This run uses the IHP SG13G2 PDK with a modified .lib file. The gates' delay, capacitance and power values were changed, so the results differ from those of the original IHP SG13G2. The other PDK files (.lef, .gds, wire RC) are unchanged.

==> src/rtl/zdraw_scheduler.sv <==
// zdraw_scheduler: drives the ZDrawCore en/cmd/data/done handshake from a
// slot table. Init slots run once per enable, then periodic slots loop,
// each drawn always, on data change, once, or never. Every command is
// covered by a down-counting watchdog.
//
// state  | meaning
// -------+-----------------------------------------------------------
// IDLE   | disabled, core enable low
// SETTLE | one quiet cycle after enable, pointer reset to slot 0
// SELECT | evaluate current slot, latch command if it is to be issued
// ISSUE  | core enable high, waiting for done or watchdog expiry
// GAP    | core enable low, waiting for the core to release done
// NEXT   | advance pointer, wrap to first periodic slot at loop end
module zdraw_scheduler #(
    parameter int NUM_SLOTS      = 16,
    parameter int INIT_SLOTS     = 3,
    parameter int CMD_W          = 4,
    parameter int DATA_W         = 32,
    parameter int TIMEOUT_CYCLES = 2**24
) (
    input  logic                              clk,
    input  logic                              rst_n,
    input  logic                              en,
    input  logic [NUM_SLOTS*CMD_W-1:0]        i_slot_cmd,
    input  logic [NUM_SLOTS*DATA_W-1:0]       i_slot_data1,
    input  logic [NUM_SLOTS*DATA_W-1:0]       i_slot_data2,
    input  logic [NUM_SLOTS*2-1:0]            i_slot_mode,
    input  logic                              i_force_redraw,
    output logic                              o_core_en,
    output logic [CMD_W-1:0]                  o_core_cmd,
    output logic [DATA_W-1:0]                 o_core_data1,
    output logic [DATA_W-1:0]                 o_core_data2,
    input  logic                              i_core_done,
    output logic [$clog2(NUM_SLOTS)-1:0]      o_cur_slot,
    output logic                              o_busy,
    output logic                              o_frame_done,
    output logic [15:0]                       o_frame_cnt,
    output logic                              o_timeout_err
);

    localparam int PTR_W = $clog2(NUM_SLOTS);
    localparam int WD_W  = $clog2(TIMEOUT_CYCLES);
    localparam logic [PTR_W-1:0] LAST_SLOT      = PTR_W'(NUM_SLOTS - 1);
    localparam logic [PTR_W-1:0] FIRST_PERIODIC = PTR_W'(INIT_SLOTS);
    localparam logic [WD_W-1:0]  WD_LOAD        = WD_W'(TIMEOUT_CYCLES - 1);

    typedef enum logic [2:0] {
        IDLE, SETTLE, SELECT, ISSUE, GAP, NEXT
    } state_t;

    state_t                state;
    logic [WD_W-1:0]       wdog;
    logic                  firstCycle;
    logic [NUM_SLOTS-1:0]  dirty;
    logic [NUM_SLOTS-1:0]  onceDone;
    logic [NUM_SLOTS-1:0]  setDirty;
    logic [2*DATA_W-1:0]   shadow [NUM_SLOTS];

    logic [CMD_W-1:0]      selCmd;
    logic [DATA_W-1:0]     selData1;
    logic [DATA_W-1:0]     selData2;
    logic [1:0]            selMode;
    logic                  selDirty;
    logic                  selOnce;
    logic                  issueNow;
    logic                  doneAccept;

    // A done is only honoured after the first ISSUE cycle, so a stale done
    // left over from the previous command is never taken as completion.
    assign doneAccept = (state == ISSUE) && en && !firstCycle && i_core_done;

    // Mux the currently pointed-at slot out of the flat slot table.
    always_comb begin
        selCmd   = '0;
        selData1 = '0;
        selData2 = '0;
        selMode  = '0;
        selDirty = 1'b0;
        selOnce  = 1'b0;
        for (int k = 0; k < NUM_SLOTS; k++) begin
            if (o_cur_slot == PTR_W'(k)) begin
                selCmd   = i_slot_cmd[k*CMD_W +: CMD_W];
                selData1 = i_slot_data1[k*DATA_W +: DATA_W];
                selData2 = i_slot_data2[k*DATA_W +: DATA_W];
                selMode  = i_slot_mode[k*2 +: 2];
                selDirty = dirty[k];
                selOnce  = onceDone[k];
            end
        end
    end

    // Issue decision for the current slot; init slots ignore their mode.
    always_comb begin
        issueNow = 1'b0;
        if (o_cur_slot < FIRST_PERIODIC) begin
            issueNow = 1'b1;
        end else begin
            case (selMode)
                2'b01:   issueNow = 1'b1;
                2'b10:   issueNow = selDirty;
                2'b11:   issueNow = !selOnce;
                default: issueNow = 1'b0;
            endcase
        end
    end

    // Change detection. On the cycle a slot completes, compare against the
    // data it is about to be shadowed with, otherwise the stale shadow would
    // re-mark the slot dirty and it would be redrawn with unchanged data.
    always_comb begin
        logic [2*DATA_W-1:0] cmpRef;
        cmpRef   = '0;
        setDirty = {NUM_SLOTS{i_force_redraw}};
        for (int k = 0; k < NUM_SLOTS; k++) begin
            cmpRef = shadow[k];
            if (doneAccept && (o_cur_slot == PTR_W'(k)))
                cmpRef = {o_core_data1, o_core_data2};
            if ((i_slot_mode[k*2 +: 2] == 2'b10) &&
                ({i_slot_data1[k*DATA_W +: DATA_W],
                  i_slot_data2[k*DATA_W +: DATA_W]} != cmpRef))
                setDirty[k] = 1'b1;
        end
    end

    // Per-slot dirty / once-done / shadow bookkeeping; set beats clear.
    always_ff @(posedge clk or negedge rst_n) begin
        if (!rst_n) begin
            dirty    <= '1;
            onceDone <= '0;
            for (int k = 0; k < NUM_SLOTS; k++) shadow[k] <= '0;
        end else if (!en) begin
            dirty    <= '1;
            onceDone <= '0;
        end else begin
            for (int k = 0; k < NUM_SLOTS; k++) begin
                if (setDirty[k])
                    dirty[k] <= 1'b1;
                else if (doneAccept && (o_cur_slot == PTR_W'(k)))
                    dirty[k] <= 1'b0;
                if (doneAccept && (o_cur_slot == PTR_W'(k))) begin
                    onceDone[k] <= 1'b1;
                    shadow[k]   <= {o_core_data1, o_core_data2};
                end
            end
        end
    end

    // Sequencer FSM with registered core interface and status outputs.
    always_ff @(posedge clk or negedge rst_n) begin
        if (!rst_n) begin
            state         <= IDLE;
            wdog          <= '0;
            firstCycle    <= 1'b0;
            o_core_en     <= 1'b0;
            o_core_cmd    <= '0;
            o_core_data1  <= '0;
            o_core_data2  <= '0;
            o_cur_slot    <= '0;
            o_busy        <= 1'b0;
            o_frame_done  <= 1'b0;
            o_frame_cnt   <= '0;
            o_timeout_err <= 1'b0;
        end else if (!en) begin
            state         <= IDLE;
            firstCycle    <= 1'b0;
            o_core_en     <= 1'b0;
            o_busy        <= 1'b0;
            o_cur_slot    <= '0;
            o_frame_done  <= 1'b0;
            o_frame_cnt   <= '0;
            o_timeout_err <= 1'b0;
        end else begin
            o_frame_done <= 1'b0;
            case (state)
                IDLE: state <= SETTLE;
                SETTLE: begin
                    o_cur_slot <= '0;
                    state      <= SELECT;
                end
                SELECT: begin
                    if (issueNow) begin
                        o_core_cmd   <= selCmd;
                        o_core_data1 <= selData1;
                        o_core_data2 <= selData2;
                        o_core_en    <= 1'b1;
                        o_busy       <= 1'b1;
                        wdog         <= WD_LOAD;
                        firstCycle   <= 1'b1;
                        state        <= ISSUE;
                    end else begin
                        state <= NEXT;
                    end
                end
                ISSUE: begin
                    firstCycle <= 1'b0;
                    if (doneAccept) begin
                        o_core_en <= 1'b0;
                        o_busy    <= 1'b0;
                        state     <= GAP;
                    end else if (wdog == '0) begin
                        o_core_en     <= 1'b0;
                        o_busy        <= 1'b0;
                        o_timeout_err <= 1'b1;
                        state         <= GAP;
                    end else begin
                        wdog <= wdog - 1'b1;
                    end
                end
                GAP: begin
                    if (!i_core_done) state <= NEXT;
                end
                NEXT: begin
                    if (o_cur_slot != LAST_SLOT) begin
                        o_cur_slot <= o_cur_slot + 1'b1;
                    end else begin
                        o_cur_slot   <= FIRST_PERIODIC;
                        o_frame_done <= 1'b1;
                        o_frame_cnt  <= o_frame_cnt + 16'd1;
                    end
                    state <= SELECT;
                end
                default: state <= IDLE;
            endcase
        end
    end

endmodule

==> config.mk <==
export PLATFORM = ihp-sg13g2
export DESIGN_NAME = zdraw_scheduler
export DESIGN_NICKNAME = d
export VERILOG_FILES = /design/src/rtl/zdraw_scheduler.sv
export SDC_FILE = /design/constraint.sdc
export NUM_CORES = 2
export LEC_CHECK = 0
export BUFFER_PORTS_ARGS = -buffer_cell sg13g2_buf_2
export CAP_MARGIN = 5
export CORE_MARGIN = 20
export CORE_UTILIZATION = 34
export DETAILED_ROUTE_END_ITERATION = 10
export LIB_FILES = /design/modified/sg13g2_stdcell_typ_1p20V_25C.lib
export PLACE_DENSITY = 0.56
export SLEW_MARGIN = 0
export SYNTH_ARGS = -nofsm -noshare
export SYNTH_HDL_FRONTEND = slang
export SYNTH_SLANG_ARGS = --single-unit
==> constraint.sdc <==
create_clock -name clk -period 6.3 [get_ports clk]
set_input_delay 0.63 -clock clk [delete_from_list [all_inputs] [get_ports clk]]
set_output_delay 0.63 -clock clk [all_outputs]
set_load 0.005 [all_outputs]
==> ihp-sg13g2_excerpts/config.mk <==
# Excerpt of ihp-sg13g2/config.mk
# A value set with ?= is a default, which the design's own settings replace.
export DONT_USE_CELLS += \
sg13g2_lgcp_1 \
sg13g2_sighold \
sg13g2_slgcp_1 \
sg13g2_dfrbp_2
export IO_PLACER_V ?= Metal2
export IO_PLACER_H ?= Metal3
export MIN_ROUTING_LAYER    ?= Metal2
export MAX_ROUTING_LAYER    ?= Metal5
==> ihp-sg13g2_excerpts/tech.lef <==
# Excerpt of ihp-sg13g2/lef/sg13g2_tech.lef
LAYER Metal1
  TYPE ROUTING ;
  DIRECTION HORIZONTAL ;
  PITCH 0.42 ;
  WIDTH 0.16 ;
END Metal1
LAYER Metal2
  TYPE ROUTING ;
  DIRECTION VERTICAL ;
  PITCH 0.48 ;
  WIDTH 0.20 ;
END Metal2
LAYER Metal3
  TYPE ROUTING ;
  DIRECTION HORIZONTAL ;
  PITCH 0.42 ;
  WIDTH 0.20 ;
END Metal3
LAYER Metal4
  TYPE ROUTING ;
  DIRECTION VERTICAL ;
  PITCH 0.48 ;
  WIDTH 0.20 ;
END Metal4
LAYER Metal5
  TYPE ROUTING ;
  DIRECTION HORIZONTAL ;
  PITCH 0.42 ;
  WIDTH 0.20 ;
END Metal5
# Excerpt of ihp-sg13g2/lef/sg13g2_stdcell.lef
SITE CoreSite
  CLASS CORE ;
  SIZE 0.48 BY 3.78 ;
END CoreSite
==> ihp-sg13g2_excerpts/setRC.tcl <==
# Excerpt of ihp-sg13g2/setRC.tcl
# kohm/um and pF/um, for estimates until the routed wires are extracted.
set_layer_rc -layer Metal2 -resistance 2.53519E-03 -capacitance 1.69121E-04
set_layer_rc -layer Metal3 -resistance 1.54329E-03 -capacitance 1.82832E-04
set_layer_rc -layer Metal4 -resistance 6.31424E-04 -capacitance 1.66454E-04
set_layer_rc -layer Metal5 -resistance 6.84051E-04 -capacitance 8.57431E-05
set_wire_rc -signal -resistance 2.07259E-03 -capacitance 1.73072E-04
set_wire_rc -clock -resistance 2.48603E-03 -capacitance 1.44812E-04
==> ihp-sg13g2_excerpts/modified/cells.lib <==
/* modified .lib (not the original values) */
/* Excerpt of the modified library that the flow read. Cells: for some kinds of gate, the type with
   the most total area after synthesis. Some cells of the worst setup path after synthesis are
   included. Delay tables are given for some arcs of that path, cut to the rows and columns near its
   slews and loads. Of an arc's conditions, only those that set its delay on the path are kept. The
   other tables are samples, cut to their first index points. Other cells, attributes and tables are
   omitted. */
/* /design/modified/sg13g2_stdcell_typ_1p20V_25C.lib (modified) */
library (sg13g2_stdcell_typ_1p20V_25C) {
  delay_model : table_lookup;
  capacitive_load_unit (1,pf);
  leakage_power_unit : "1pW";
  time_unit : "1ns";
  voltage_unit : "1V";
  nom_voltage : 1.2;
  power_lut_template (POWER_7x7ds1) {
    variable_1 : input_transition_time;
    variable_2 : total_output_net_capacitance;
  }
  lu_table_template (TIMING_DELAY_7x7ds1) {
    variable_1 : input_net_transition;
    variable_2 : total_output_net_capacitance;
  }
  power_lut_template (passive_POWER_7x1ds1) {
    variable_1 : input_transition_time;
  }
  cell (sg13g2_a22oi_1) {
    area : 10.8486;
    cell_leakage_power : 83.319;
    pin (Y) {
      direction : "output";
      function : "!((A1*A2)+(B1*B2))";
      timing () {
        related_pin : "A1";
        timing_sense : negative_unate;
        timing_type : combinational;
        cell_rise (TIMING_DELAY_7x7ds1) {
          index_1 ("0.0186, 0.0966");
          index_2 ("0.001, 0.0234");
          values ( \
            "0.0567791, 0.194827", \
            "0.0861294, 0.229799" \
          );
        }
      }
      internal_power () {
        related_pin : "B2";
        rise_power (POWER_7x7ds1) {
          index_1 ("0.0186, 0.0966, 0.174");
          index_2 ("0.001, 0.0234, 0.039");
          values ( \
            "0.00346487, 0.00379205, 0.00377626", \
            "0.0031103, 0.00348929, 0.00357019", \
            "0.00318047, 0.0034633, 0.00345187" \
          );
        }
      }
    }
    pin (A1) {
      direction : "input";
      capacitance : 0.00338293;
      rise_capacitance : 0.00335782;
      fall_capacitance : 0.00340805;
    }
    pin (A2) {
      direction : "input";
      capacitance : 0.0033743;
      rise_capacitance : 0.0034303;
      fall_capacitance : 0.00331832;
    }
    pin (B1) {
      direction : "input";
      capacitance : 0.00331128;
      rise_capacitance : 0.0034608;
      fall_capacitance : 0.00316176;
    }
    pin (B2) {
      direction : "input";
      capacitance : 0.00328678;
      rise_capacitance : 0.00335588;
      fall_capacitance : 0.00321768;
    }
  }
  cell (sg13g2_and4_1) {
    area : 14.5152;
    cell_leakage_power : 92.6645;
    pin (X) {
      direction : "output";
      function : "(A*B*C*D)";
      timing () {
        related_pin : "A";
        timing_sense : positive_unate;
        timing_type : combinational;
        cell_rise (TIMING_DELAY_7x7ds1) {
          index_1 ("0.0186, 0.0966, 0.174");
          index_2 ("0.001, 0.0234");
          values ( \
            "0.161572, 0.279243", \
            "0.204281, 0.322926", \
            "0.239163, 0.359111" \
          );
        }
      }
    }
    pin (A) {
      direction : "input";
      capacitance : 0.002038;
      rise_capacitance : 0.0020265;
      fall_capacitance : 0.0020495;
    }
    pin (B) {
      direction : "input";
      capacitance : 0.00214638;
      rise_capacitance : 0.00217602;
      fall_capacitance : 0.00211673;
    }
    pin (C) {
      direction : "input";
      capacitance : 0.00214242;
      rise_capacitance : 0.00218007;
      fall_capacitance : 0.00210477;
    }
    pin (D) {
      direction : "input";
      capacitance : 0.00214927;
      rise_capacitance : 0.00219504;
      fall_capacitance : 0.00210349;
    }
  }
  cell (sg13g2_buf_1) {
    area : 7.2576;
    cell_leakage_power : 71.7061;
    pin (X) {
      direction : "output";
      function : "A";
    }
    pin (A) {
      direction : "input";
      capacitance : 0.00237656;
      rise_capacitance : 0.00240737;
      fall_capacitance : 0.00234575;
    }
  }
  cell (sg13g2_buf_8) {
    area : 23.5872;
    pin (X) {
      direction : "output";
      function : "A";
      timing () {
        related_pin : "A";
        timing_sense : positive_unate;
        timing_type : combinational;
        cell_rise (TIMING_DELAY_7x7ds1) {
          index_1 ("0.0186, 0.0966, 0.174");
          index_2 ("0.001, 0.1872, 0.312");
          values ( \
            "0.0709554, 0.163463, 0.219174", \
            "0.118972, 0.212973, 0.268495", \
            "0.150211, 0.246705, 0.302108" \
          );
        }
      }
    }
    pin (A) {
      direction : "input";
      capacitance : 0.00899407;
      rise_capacitance : 0.00914429;
      fall_capacitance : 0.00884386;
    }
  }
  cell (sg13g2_dfrbpq_1) {
    area : 48.9888;
    cell_leakage_power : 382.887;
    pin (Q) {
      direction : "output";
      function : "IQ";
      timing () {
        related_pin : "CLK";
        timing_sense : non_unate;
        timing_type : rising_edge;
        cell_rise (TIMING_DELAY_7x7ds1) {
          index_1 ("0.0186, 0.0966, 0.174");
          index_2 ("0.001, 0.0234, 0.039");
          values ( \
            "0.134428, 0.190538, 0.22779", \
            "0.166739, 0.223344, 0.260695", \
            "0.188815, 0.245315, 0.282657" \
          );
        }
      }
    }
    pin (CLK) {
      direction : "input";
      capacitance : 0.00229883;
      rise_capacitance : 0.00246456;
      fall_capacitance : 0.00210549;
      internal_power () {
        rise_power (passive_POWER_7x1ds1) {
          index_1 ("0.0186, 0.0966");
          values ( \
            "0.0162388, 0.0156709" \
          );
        }
      }
    }
    pin (D) {
      direction : "input";
      capacitance : 0.00117828;
      rise_capacitance : 0.00116991;
      fall_capacitance : 0.00118667;
    }
    pin (RESET_B) {
      direction : "input";
      capacitance : 0.00422193;
      rise_capacitance : 0.00423017;
      fall_capacitance : 0.00421506;
    }
    ff (IQ,IQN) {
      clear : "RESET_B'";
      clocked_on : "CLK";
      next_state : "D";
    }
  }
  cell (sg13g2_inv_1) {
    area : 5.4432;
    cell_leakage_power : 58.593;
    pin (Y) {
      direction : "output";
      function : "!(A)";
      timing () {
        related_pin : "A";
        timing_sense : negative_unate;
        timing_type : combinational;
        cell_rise (TIMING_DELAY_7x7ds1) {
          index_1 ("0.0186, 0.0966, 0.174");
          index_2 ("0.001, 0.0234, 0.039");
          values ( \
            "0.0191252, 0.0789541, 0.119167", \
            "0.0370451, 0.118462, 0.160278", \
            "0.0459971, 0.149758, 0.19645" \
          );
        }
      }
    }
    pin (A) {
      direction : "input";
      capacitance : 0.0026954;
      rise_capacitance : 0.00274405;
      fall_capacitance : 0.00264677;
    }
  }
  cell (sg13g2_mux2_1) {
    area : 18.144;
    cell_leakage_power : 130.56;
    pin (X) {
      direction : "output";
      function : "(!S*A0)+(S*A1)";
      timing () {
        related_pin : "S";
        timing_sense : positive_unate;
        timing_type : combinational;
        when : "(!A0 * A1)";
        cell_fall (TIMING_DELAY_7x7ds1) {
          index_1 ("0.0186, 0.0966");
          index_2 ("0.001, 0.0234, 0.039");
          values ( \
            "0.127713, 0.205442, 0.248019", \
            "0.16369, 0.241688, 0.284703" \
          );
        }
      }
      internal_power () {
        related_pin : "S";
        rise_power (POWER_7x7ds1) {
          index_1 ("0.0186, 0.0966, 0.174");
          index_2 ("0.001, 0.0234");
          values ( \
            "0.00717065, 0.00747132", \
            "0.00709849, 0.00738392", \
            "0.00707384, 0.00730334" \
          );
        }
      }
    }
    pin (A0) {
      direction : "input";
      capacitance : 0.00225225;
      rise_capacitance : 0.00228664;
      fall_capacitance : 0.00221784;
    }
    pin (A1) {
      direction : "input";
      capacitance : 0.00233653;
      rise_capacitance : 0.00237079;
      fall_capacitance : 0.00230228;
    }
    pin (S) {
      direction : "input";
      capacitance : 0.00409075;
      rise_capacitance : 0.00412824;
      fall_capacitance : 0.00405326;
    }
  }
  cell (sg13g2_nand3b_1) {
    area : 12.7008;
    pin (Y) {
      direction : "output";
      function : "!(!A_N*B*C)";
      timing () {
        related_pin : "C";
        timing_sense : negative_unate;
        timing_type : combinational;
        cell_fall (TIMING_DELAY_7x7ds1) {
          index_1 ("0.0186, 0.0966, 0.174");
          index_2 ("0.001, 0.0234");
          values ( \
            "0.0548136, 0.178643", \
            "0.0775517, 0.206525", \
            "0.0927563, 0.230255" \
          );
        }
      }
    }
    pin (A_N) {
      direction : "input";
      capacitance : 0.00206698;
      rise_capacitance : 0.00209484;
      fall_capacitance : 0.00203911;
    }
    pin (B) {
      direction : "input";
      capacitance : 0.00276497;
      rise_capacitance : 0.00286327;
      fall_capacitance : 0.00266666;
    }
    pin (C) {
      direction : "input";
      capacitance : 0.00278055;
      rise_capacitance : 0.00289337;
      fall_capacitance : 0.00266773;
    }
  }
  cell (sg13g2_nand4_1) {
    area : 10.8864;
    cell_leakage_power : 52.1959;
    pin (Y) {
      direction : "output";
      function : "!(A*B*C*D)";
    }
    pin (A) {
      direction : "input";
      capacitance : 0.00267006;
      rise_capacitance : 0.0026993;
      fall_capacitance : 0.00264081;
    }
    pin (B) {
      direction : "input";
      capacitance : 0.00279962;
      rise_capacitance : 0.00288949;
      fall_capacitance : 0.00270973;
    }
    pin (C) {
      direction : "input";
      capacitance : 0.00281704;
      rise_capacitance : 0.00291873;
      fall_capacitance : 0.00271534;
    }
    pin (D) {
      direction : "input";
      capacitance : 0.00278939;
      rise_capacitance : 0.00290278;
      fall_capacitance : 0.002676;
    }
  }
  cell (sg13g2_nor2b_1) {
    area : 9.072;
    pin (Y) {
      direction : "output";
      function : "!(A+!B_N)";
      timing () {
        related_pin : "B_N";
        timing_sense : positive_unate;
        timing_type : combinational;
        cell_fall (TIMING_DELAY_7x7ds1) {
          index_1 ("0.0186, 0.0966, 0.174");
          index_2 ("0.001, 0.0234");
          values ( \
            "0.055393, 0.106144", \
            "0.0867844, 0.138645", \
            "0.106271, 0.159054" \
          );
        }
      }
    }
    pin (A) {
      direction : "input";
      capacitance : 0.00280654;
      rise_capacitance : 0.00287748;
      fall_capacitance : 0.0027356;
    }
    pin (B_N) {
      direction : "input";
      capacitance : 0.00217529;
      rise_capacitance : 0.00220428;
      fall_capacitance : 0.00214631;
    }
  }
  cell (sg13g2_nor4_1) {
    area : 10.8864;
    cell_leakage_power : 98.7642;
    pin (Y) {
      direction : "output";
      function : "!(A+B+C+D)";
    }
    pin (A) {
      direction : "input";
      capacitance : 0.00286728;
      rise_capacitance : 0.0028343;
      fall_capacitance : 0.00290025;
    }
    pin (B) {
      direction : "input";
      capacitance : 0.00288288;
      rise_capacitance : 0.00287412;
      fall_capacitance : 0.00289164;
    }
    pin (C) {
      direction : "input";
      capacitance : 0.00285344;
      rise_capacitance : 0.00286672;
      fall_capacitance : 0.00284014;
    }
    pin (D) {
      direction : "input";
      capacitance : 0.00271929;
      rise_capacitance : 0.00280748;
      fall_capacitance : 0.0026311;
    }
  }
  cell (sg13g2_o21ai_1) {
    area : 9.072;
    cell_leakage_power : 124.107;
    pin (Y) {
      direction : "output";
      function : "!((A1+A2)*B1)";
      timing () {
        related_pin : "B1";
        timing_sense : negative_unate;
        timing_type : combinational;
        when : "(!A1 * A2)";
        cell_rise (TIMING_DELAY_7x7ds1) {
          index_1 ("0.0186, 0.0966");
          index_2 ("0.001, 0.0234, 0.039");
          values ( \
            "0.0272598, 0.108018, 0.162397", \
            "0.0519917, 0.153146, 0.208708" \
          );
        }
      }
    }
    pin (A1) {
      direction : "input";
      capacitance : 0.00374242;
      rise_capacitance : 0.00384524;
      fall_capacitance : 0.0036396;
    }
    pin (A2) {
      direction : "input";
      capacitance : 0.00370807;
      rise_capacitance : 0.00391557;
      fall_capacitance : 0.00350056;
    }
    pin (B1) {
      direction : "input";
      capacitance : 0.00356269;
      rise_capacitance : 0.00366258;
      fall_capacitance : 0.0034628;
    }
  }
  cell (sg13g2_or2_1) {
    area : 9.072;
    cell_leakage_power : 96.5118;
    pin (X) {
      direction : "output";
      function : "(A+B)";
    }
    pin (A) {
      direction : "input";
      capacitance : 0.00234531;
      rise_capacitance : 0.00233634;
      fall_capacitance : 0.00235428;
    }
    pin (B) {
      direction : "input";
      capacitance : 0.00218226;
      rise_capacitance : 0.00223151;
      fall_capacitance : 0.00213301;
    }
  }
  cell (sg13g2_or4_1) {
    area : 14.5152;
    pin (X) {
      direction : "output";
      function : "(A+B+C+D)";
      timing () {
        related_pin : "C";
        timing_sense : positive_unate;
        timing_type : combinational;
        cell_fall (TIMING_DELAY_7x7ds1) {
          index_1 ("0.0186, 0.0966");
          index_2 ("0.001, 0.0234");
          values ( \
            "0.236058, 0.359085", \
            "0.272448, 0.396383" \
          );
        }
      }
    }
    pin (A) {
      direction : "input";
      capacitance : 0.00245846;
      rise_capacitance : 0.00247097;
      fall_capacitance : 0.00244595;
    }
    pin (B) {
      direction : "input";
      capacitance : 0.00237229;
      rise_capacitance : 0.00240564;
      fall_capacitance : 0.00233896;
    }
    pin (C) {
      direction : "input";
      capacitance : 0.00234117;
      rise_capacitance : 0.0023896;
      fall_capacitance : 0.00229275;
    }
    pin (D) {
      direction : "input";
      capacitance : 0.00226318;
      rise_capacitance : 0.00236224;
      fall_capacitance : 0.00216411;
    }
  }
  cell (sg13g2_xor2_1) {
    area : 14.5152;
    cell_leakage_power : 103.498;
    pin (X) {
      direction : "output";
      function : "(A^B)";
      timing () {
        related_pin : "A";
        timing_sense : non_unate;
        timing_type : combinational;
        cell_rise (TIMING_DELAY_7x7ds1) {
          index_1 ("0.0186, 0.0966");
          index_2 ("0.001, 0.0234");
          values ( \
            "0.0681224, 0.221174", \
            "0.101314, 0.25957" \
          );
        }
      }
    }
    pin (A) {
      direction : "input";
      capacitance : 0.0052282;
      rise_capacitance : 0.00529042;
      fall_capacitance : 0.00516596;
    }
    pin (B) {
      direction : "input";
      capacitance : 0.00467341;
      rise_capacitance : 0.00474726;
      fall_capacitance : 0.00459955;
    }
  }
}
(results with the modified .lib)
## After elaboration in Yosys (flattened, before gate mapping)

Cells that the tools add are included.

- $add $sub $neg: 3
- Order comparisons: 1
- Equality and inequality tests: 101
- Mux-type cells: 210
- Reductions and logical operators: 49

Operators with widths:

| kind | number |
|---|---|
| $mux 32 | 32 |
| $mux 64 | 16 |
| $ne 64x64->1 | 16 |
| $mux 1 | 109 |
| $mux 16 | 5 |
| $mux 24 | 3 |
| $mux 4 | 18 |
| $ne 3x1->1 const B | 18 |
| $pmux 24 s2 | 1 |
| $ne 2x1->1 const B | 19 |
| $eq 2x2->1 const B | 18 |
| $logic_and 1x1->1 | 35 |
| $eq 4x4->1 const B | 8 |
| $mux 2 | 16 |
| $logic_not 24->1 | 1 |
| $sub 24x1->24 const B | 1 |
| $add 16x1->16 const B | 1 |
| $eq 4x3->1 const B | 4 |
| $mux 3 | 5 |
| $pmux 3 s5 | 1 |
| $ne 2x2->1 const B | 5 |
| $reduce_and 3->1 | 3 |
| $eq 4x2->1 const B | 2 |
| $pmux 4 s2 | 1 |
| 19 further kinds | 26 |

- Register bits: 1175
- Bits of input ports: 1125
- Output and inout bits: 92
- Logic and storage cells: 423

## Depth between registers and ports, before layout

- Word-level depth: 23
- Depth in mapped cells: 16
- Mapped depth without buffers: 10

## Worst setup path after synthesis

Ideal clock, no wire load.

- Kind: input to register
- Start point: input en
- End point: register dirty[12]
- Library setup time: 110 ps
- Data arrival time: 2444 ps
- Path slack: 3747 ps
- Stages on the path: 13
- Buffers on the path: 4
- Path through: buf_8 nand3b_1 buf_4 or4_1 buf_8 mux2_1 buf_4 nor2b_1 nor3_1 nand4_1 or4_1 or4_1 o21ai_1

- Cells in the longest elaborated chain, start to end: 10
- Elaborated cells on any way between the ends: 11

RTL lines:

| what | line | text |
|---|---|---|
| start: declaration | 23 | `input logic en,` |
| $logic_and 1x1->1 (3 in a row) | 70 | `assign doneAccept = (state == ISSUE) && en && !firstCycle && i_core_done;` |
| $logic_and 1x1->1 | 116, 138 |  |
| $mux 64 | 116 | `if (doneAccept && (o_cur_slot == PTR_W'(k)))` |
| $ne 64x64->1 | 120 | `i_slot_data2[k*DATA_W +: DATA_W]} != cmpRef))` |
| $logic_and 1x1->1 | 118 | `if ((i_slot_mode[k*2 +: 2] == 2'b10) &&` |
| $mux 1 | 118 |  |
| $mux 1 | 136 | `if (setDirty[k])` |
| $mux 16 | 131 | `end else if (!en) begin` |
| end signal: assignment | 132 | `dirty <= '1;` |
| end signal: indexed assignment | 137 | `dirty[k] <= 1'b1;` |
| end signal: indexed assignment | 139 | `dirty[k] <= 1'b0;` |
| end: declaration | 54 | `logic [NUM_SLOTS-1:0] dirty;` |

Parallel ways exist; a longest one is shown, timed or not.
A chain may end at the register's enable or synchronous reset.

## Worst setup path in the final report

- Start point: register firstCycle
- End point: register dirty[13]

- Cells in the longest elaborated chain, start to end: 10
- Elaborated cells on any way between the ends: 11

RTL lines:

| what | line | text |
|---|---|---|
| start: declaration | 53 | `logic firstCycle;` |
| start signal: assignment | 153 | `firstCycle <= 1'b0;` |
| start signal: assignment | 165 | `firstCycle <= 1'b0;` |
| start signal: assignment | 188 | `firstCycle <= 1'b1;` |
| $logic_not 1->1 * | 70 |  |
| $logic_and 1x1->1 * (2 in a row) | 70 |  |
| $logic_and 1x1->1 * | 116, 138 |  |
| $mux 64 | 116 |  |
| $ne 64x64->1 | 120 |  |
| $logic_and 1x1->1 | 118 |  |
| $mux 1 | 118 |  |
| $mux 1 | 136 |  |
| $mux 16 | 131 |  |

Mark *: on every way between the ends. The rest lies on a longest branch, timed or not.

## Cells and area after synthesis, for the excerpt's cell types

Cells by type:

| library cell | number | area of all instances (sq um) |
|---|---|---|
| dfrbpq_1 | 1175 | 57561.8 |
| mux2_1 | 951 | 17254.9 |
| a22oi_1 | 768 | 8331.7 |
| xor2_1 | 388 | 5631.9 |
| nand4_1 | 334 | 3636.1 |
| o21ai_1 | 347 | 3148.0 |
| buf_1 | 388 | 2815.9 |
| inv_1 | 507 | 2759.7 |
| buf_8 | 83 | 1957.7 |
| nor4_1 | 165 | 1796.3 |
| or2_1 | 120 | 1088.6 |
| nor2b_1 | 85 | 771.1 |
| or4_1 | 17 | 246.8 |
| and4_1 | 14 | 203.2 |
| nand3b_1 | 15 | 190.5 |
| types not in the excerpt (22) | 1312 | 14517.0 |
| total | 6669 | 121911.4 |

## Worst setup path after synthesis, arc by arc

Ideal clock, no wire load.

- Kind: input to register
- Arrival at the input port: 0.6300 ns

Arcs:

| library cell | timing arc | edge in and out | input slew (ns) | load capacitance (pF) | cell delay (ns) | arrival at the output (ns) |
|---|---|---|---|---|---|---|
| buf_8 | A -> X | rise -> rise | 0.0000 | 0.0188 | 0.0683 | 0.6983 |
| nand3b_1 | C -> Y | rise -> fall | 0.0280 | 0.0037 | 0.0727 | 0.7710 |
| buf_4 | A -> X | fall -> fall | 0.0536 | 0.0416 | 0.1366 | 0.9076 |
| or4_1 | C -> X | fall -> fall | 0.0594 | 0.0088 | 0.2983 | 1.2060 |
| buf_8 | A -> X | fall -> fall | 0.0863 | 0.0691 | 0.1519 | 1.3579 |
| mux2_1 | S -> X | fall -> fall | 0.0544 | 0.0037 | 0.1537 | 1.5116 |
| buf_4 | A -> X | fall -> fall | 0.0446 | 0.0060 | 0.0995 | 1.6111 |
| nor2b_1 | B_N -> Y | fall -> fall | 0.0266 | 0.0029 | 0.0630 | 1.6741 |
| nor3_1 | A -> Y | fall -> rise | 0.0224 | 0.0027 | 0.0875 | 1.7616 |
| nand4_1 | A -> Y | rise -> fall | 0.0695 | 0.0024 | 0.0783 | 1.8400 |
| or4_1 | A -> X | fall -> fall | 0.0666 | 0.0023 | 0.2946 | 2.1346 |
| or4_1 | C -> X | fall -> fall | 0.0566 | 0.0035 | 0.2674 | 2.4019 |
| o21ai_1 | B1 -> Y | fall -> rise | 0.0619 | 0.0012 | 0.0417 | 2.4436 |

- Data arrival time: 2.4436 ns
- Data required time: 6.1903 ns
- Path slack: 3.7467 ns

(results with the modified .lib)
==> impl_metrics.json <==
{
  "status": "finished with violations",
  "violations": "design-rule violations, max-fanout violations",
  "dpl_cell_area_um2": 132300,
  "taps": 0,
  "startpoint": "firstCycle$_DFFE_PN0P_",
  "yosysTopAreaCell": "dfrbpq_1",
  "grt_antenna_before_repair": 23,
  "ctsHoldBuffers": 0,
  "cp.required_ns": 6.79,
  "setup-tns-final_ns": 0,
  "relSlewSlack_pct": 42.86,
  "reg2reg_slack_ns": 1.86,
  "grt_first_pass_wirelength_um": 891800,
  "synthesis.area_um2": 121900,
  "crit_type": "flip-flop to flip-flop",
  "switching_share_pct": 25.90,
  "drcViolationCount": 2,
  "syn_nets": 7794,
  "fp.dieH_um": 638.9,
  "n_fill_cell": 21940,
  "p_clk_share_pct": 25.7,
  "pwr-share-seq_pct": 56.1,
  "final_cell_mix": "1250 x buf_2, 1175 x dfrbpq_1, 951 x mux2_1",
  "crit_path_end_kind": "flip-flop",
  "cp_common_cell": "buf_1",
  "slew_violations": 0,
  "via_per_inst": 8.923,
  "port_buffers": 1216,
  "coreArea_um2": 355200,
  "fin_crit_sh_pct": 70.50,
  "vias": 74140,
  "p_total_mw": 29.72,
  "yosys_register_bits": 1175,
  "power.leakage_nw": 10210,
  "worst-path-stages": 13,
  "final_common_cell": "buf_2",
  "drive_gt1_share_pct": 17.83,
  "drv_fanout": 3,
  "start_util_pct": 34.33,
  "multi_input_area_um2": 54960,
  "fmaxAchievable_ghz": 0.2252,
  "pwr-share-comb_pct": 18.2,
  "rsz0062_at_grt": "no",
  "start_kind": "flip-flop",
  "yosysSeqAreaShare_pct": 47.22,
  "peakVddDrop_mv": 8.205,
  "regArea_um2": 57560,
  "drtPass1Iterations": 11,
  "h-tree-depth": 5,
  "design_area_um2": 141800,
  "syn_to_final_growth_pct": 16.29,
  "cts_setup_buffers": 0,
  "nets": 9410,
  "finalSetupViolCount": 0,
  "numCtsBuffers": 196,
  "globalplace.congestion": 0.8443,
  "clkSinkCount": 1175,
  "synth_top_area_share_pct": 47.22,
  "clock_skew_ns": 0.01775,
  "wire_per_inst_um": 88.99,
  "synth_cells": 6669,
  "grt_pass1_vias": 66880,
  "wirelength_um": 739400,
  "track_usage_pct": 22.30,
  "hold_viol": 0,
  "drt_iter0_markers": 12500,
  "path_clk_slew_ns": 0.03,
  "crit_buf_inv": 5,
  "syn_area_per_cell_um2": 18.28,
  "r2r_end": "dirty[13]$_DFFE_PN1P_",
  "yosys_warnings": 1,
  "io-pin-count": 1217,
  "grt_max_degree": 17,
  "cp_max_fo": 8,
  "max_cap_violations": 0,
  "post-route-min-period_ns": 4.441,
  "critical-path-max-stage-delay_ns": 0.52,
  "path_cells": "nand3b_1 -> buf_1 -> buf_1 -> nor4_1 -> buf_1 -> buf_1 -> buf_1 -> mux2_1 -> xnor2_1 -> nand4_1 -> nor4_1 -> nand4_1 -> o21ai_1",
  "rows": 157,
  "cp-endpoint": "dirty[13]$_DFFE_PN1P_",
  "p_int_mw": 22.01,
  "synth_cell_type_count": 37,
  "r2r_start": "firstCycle$_DFFE_PN0P_",
  "ctsResizeCount": 0,
  "hold_path.class": "flip-flop to flip-flop",
  "insertion_delay_ns": 0.61,
  "slowest_stage": "nand3b_1",
  "ctsRootBufferMaster": "buf_16",
  "worstRegToRegCells": 13,
  "worst_slew_pin_slew_ns": 1.433,
  "dp_hpwl_um": 638800,
  "die_x_um": 638.9,
  "hold_path_depth": 2,
  "antenna_left": 0,
  "powerDensity_nw_per_um2": 209.6,
  "dieArea_um2": 408200,
  "cts_tree": "built",
  "cp_top_family": "simple AND/OR/NAND/NOR gates",
  "synthTopCellsByArea": "dfrbpq_1 47%, mux2_1 14%, a22oi_1 6.8%",
  "cp.arrival_ns": 4.93,
  "cts_buffer_depth": 4,
  "overflow": 0,
  "p_sw_mw": 7.699
}
==> state kept, by name, indices dropped and copies added, names as in the netlist <==
signal         flops
firstCycle         1
wdog              24
o_frame_done       1
onceDone          16
shadow          1024
state              3
o_core_cmd         4
o_core_data1      32
o_core_data2      32
o_timeout_err      1
dirty             16
o_cur_slot         4
o_busy             1
o_frame_cnt       16
==> kinds of logic after synthesis <==
| group | Yosys count | synth area share, % |
|---|---|---|
| AND/OR/NAND/NOR | 1391 | 10.81 |
| AO/OA/AOI/OAI | 1292 | 11.14 |
| flip-flops | 1175 | 47.22 |
| buffers and inverters | 1108 | 7.724 |
| multiplexers | 952 | 14.17 |
| XOR/XNOR | 751 | 8.942 |
==> tightest hold or removal path, cell delays in order (launching register included) <==
cell,delay (ns)
dfrbpq_1,0.15
nand2_1,0.04
o21ai_1,0.04
==> worst min-delay path by stage <==
| stage | to | start |
|---|---|---|
| 2_1_floorplan | shadow[806]$_DFFE_PN0P_ | shadow[806]$_DFFE_PN0P_ |
| 3_3_place_gp | shadow[86]$_DFFE_PN0P_ | shadow[86]$_DFFE_PN0P_ |
| 3_5_place_dp | shadow[806]$_DFFE_PN0P_ | shadow[806]$_DFFE_PN0P_ |
| 4_1_cts | state[0]$_DFFE_PN0P_ | i_core_done |
| 5_1_grt | state[0]$_DFFE_PN0P_ | i_core_done |
| 6_report | shadow[237]$_DFFE_PN0P_ | shadow[237]$_DFFE_PN0P_ |
==> final cells by class <==
class / count / area share [%]
flip-flops and latches: 1175 / 40.59
multi-input cells: 4386 / 38.76
repair buffers: 2018 / 11.96
clock buffers: 210 / 6.691
inverters: 508 / 1.951
diodes: 11 / 0.04222
==> cells in the mapped netlist (all sizes together) <==
cell / n
a21oi: 78
nand4: 334
and4: 14
buf: 600
nor2b: 85
nor4: 171
o21ai: 347
and2: 18
nand2: 225
dfrbpq: 1175
nand3: 52
or3: 12
a21o: 25
xor2: 388
a22oi: 768
or2: 120
inv: 508
nand2b: 96
mux2: 952
nand3b: 15
or4: 17
a221oi: 74
nor3: 44
xnor2: 363
nor2: 182
and3: 6
==> routing by layer <==
metal	track usage, %	routed length, um
Metal5	4.923	56830
Metal4	8.441	117500
Metal3	36.58	321700
Metal2	39.73	243400
==> metrics by stage <==
stage                     util, %  setup slack, ns  std cells  hold slack, ns
after floorplan                 -            3.747       6669          0.2306
after global placement      37.23            1.456       8087          0.2464
after detailed placement    37.23            1.477       8087          0.2465
after CTS                   39.90            2.059       8297          0.2057
after global routing        39.90            1.783       8298          0.2006
final                       39.92            1.859       8308          0.2599
==> power by group through the flow <==
| stage | logic (mW) | clock network, mW | registers [mW] |
|---|---|---|---|
| 6_report | 5.41 | 7.65 | 16.7 |
| 2_1_floorplan | 1.68 | 0 | 16.0 |
| 3_5_place_dp | 4.92 | 0 | 16.7 |
| 5_1_grt | 5.19 | 7.74 | 16.6 |
| 4_1_cts | 4.94 | 7.46 | 16.5 |
| 3_3_place_gp | 4.93 | 0 | 16.7 |
(Power assumes the default switching activity.)
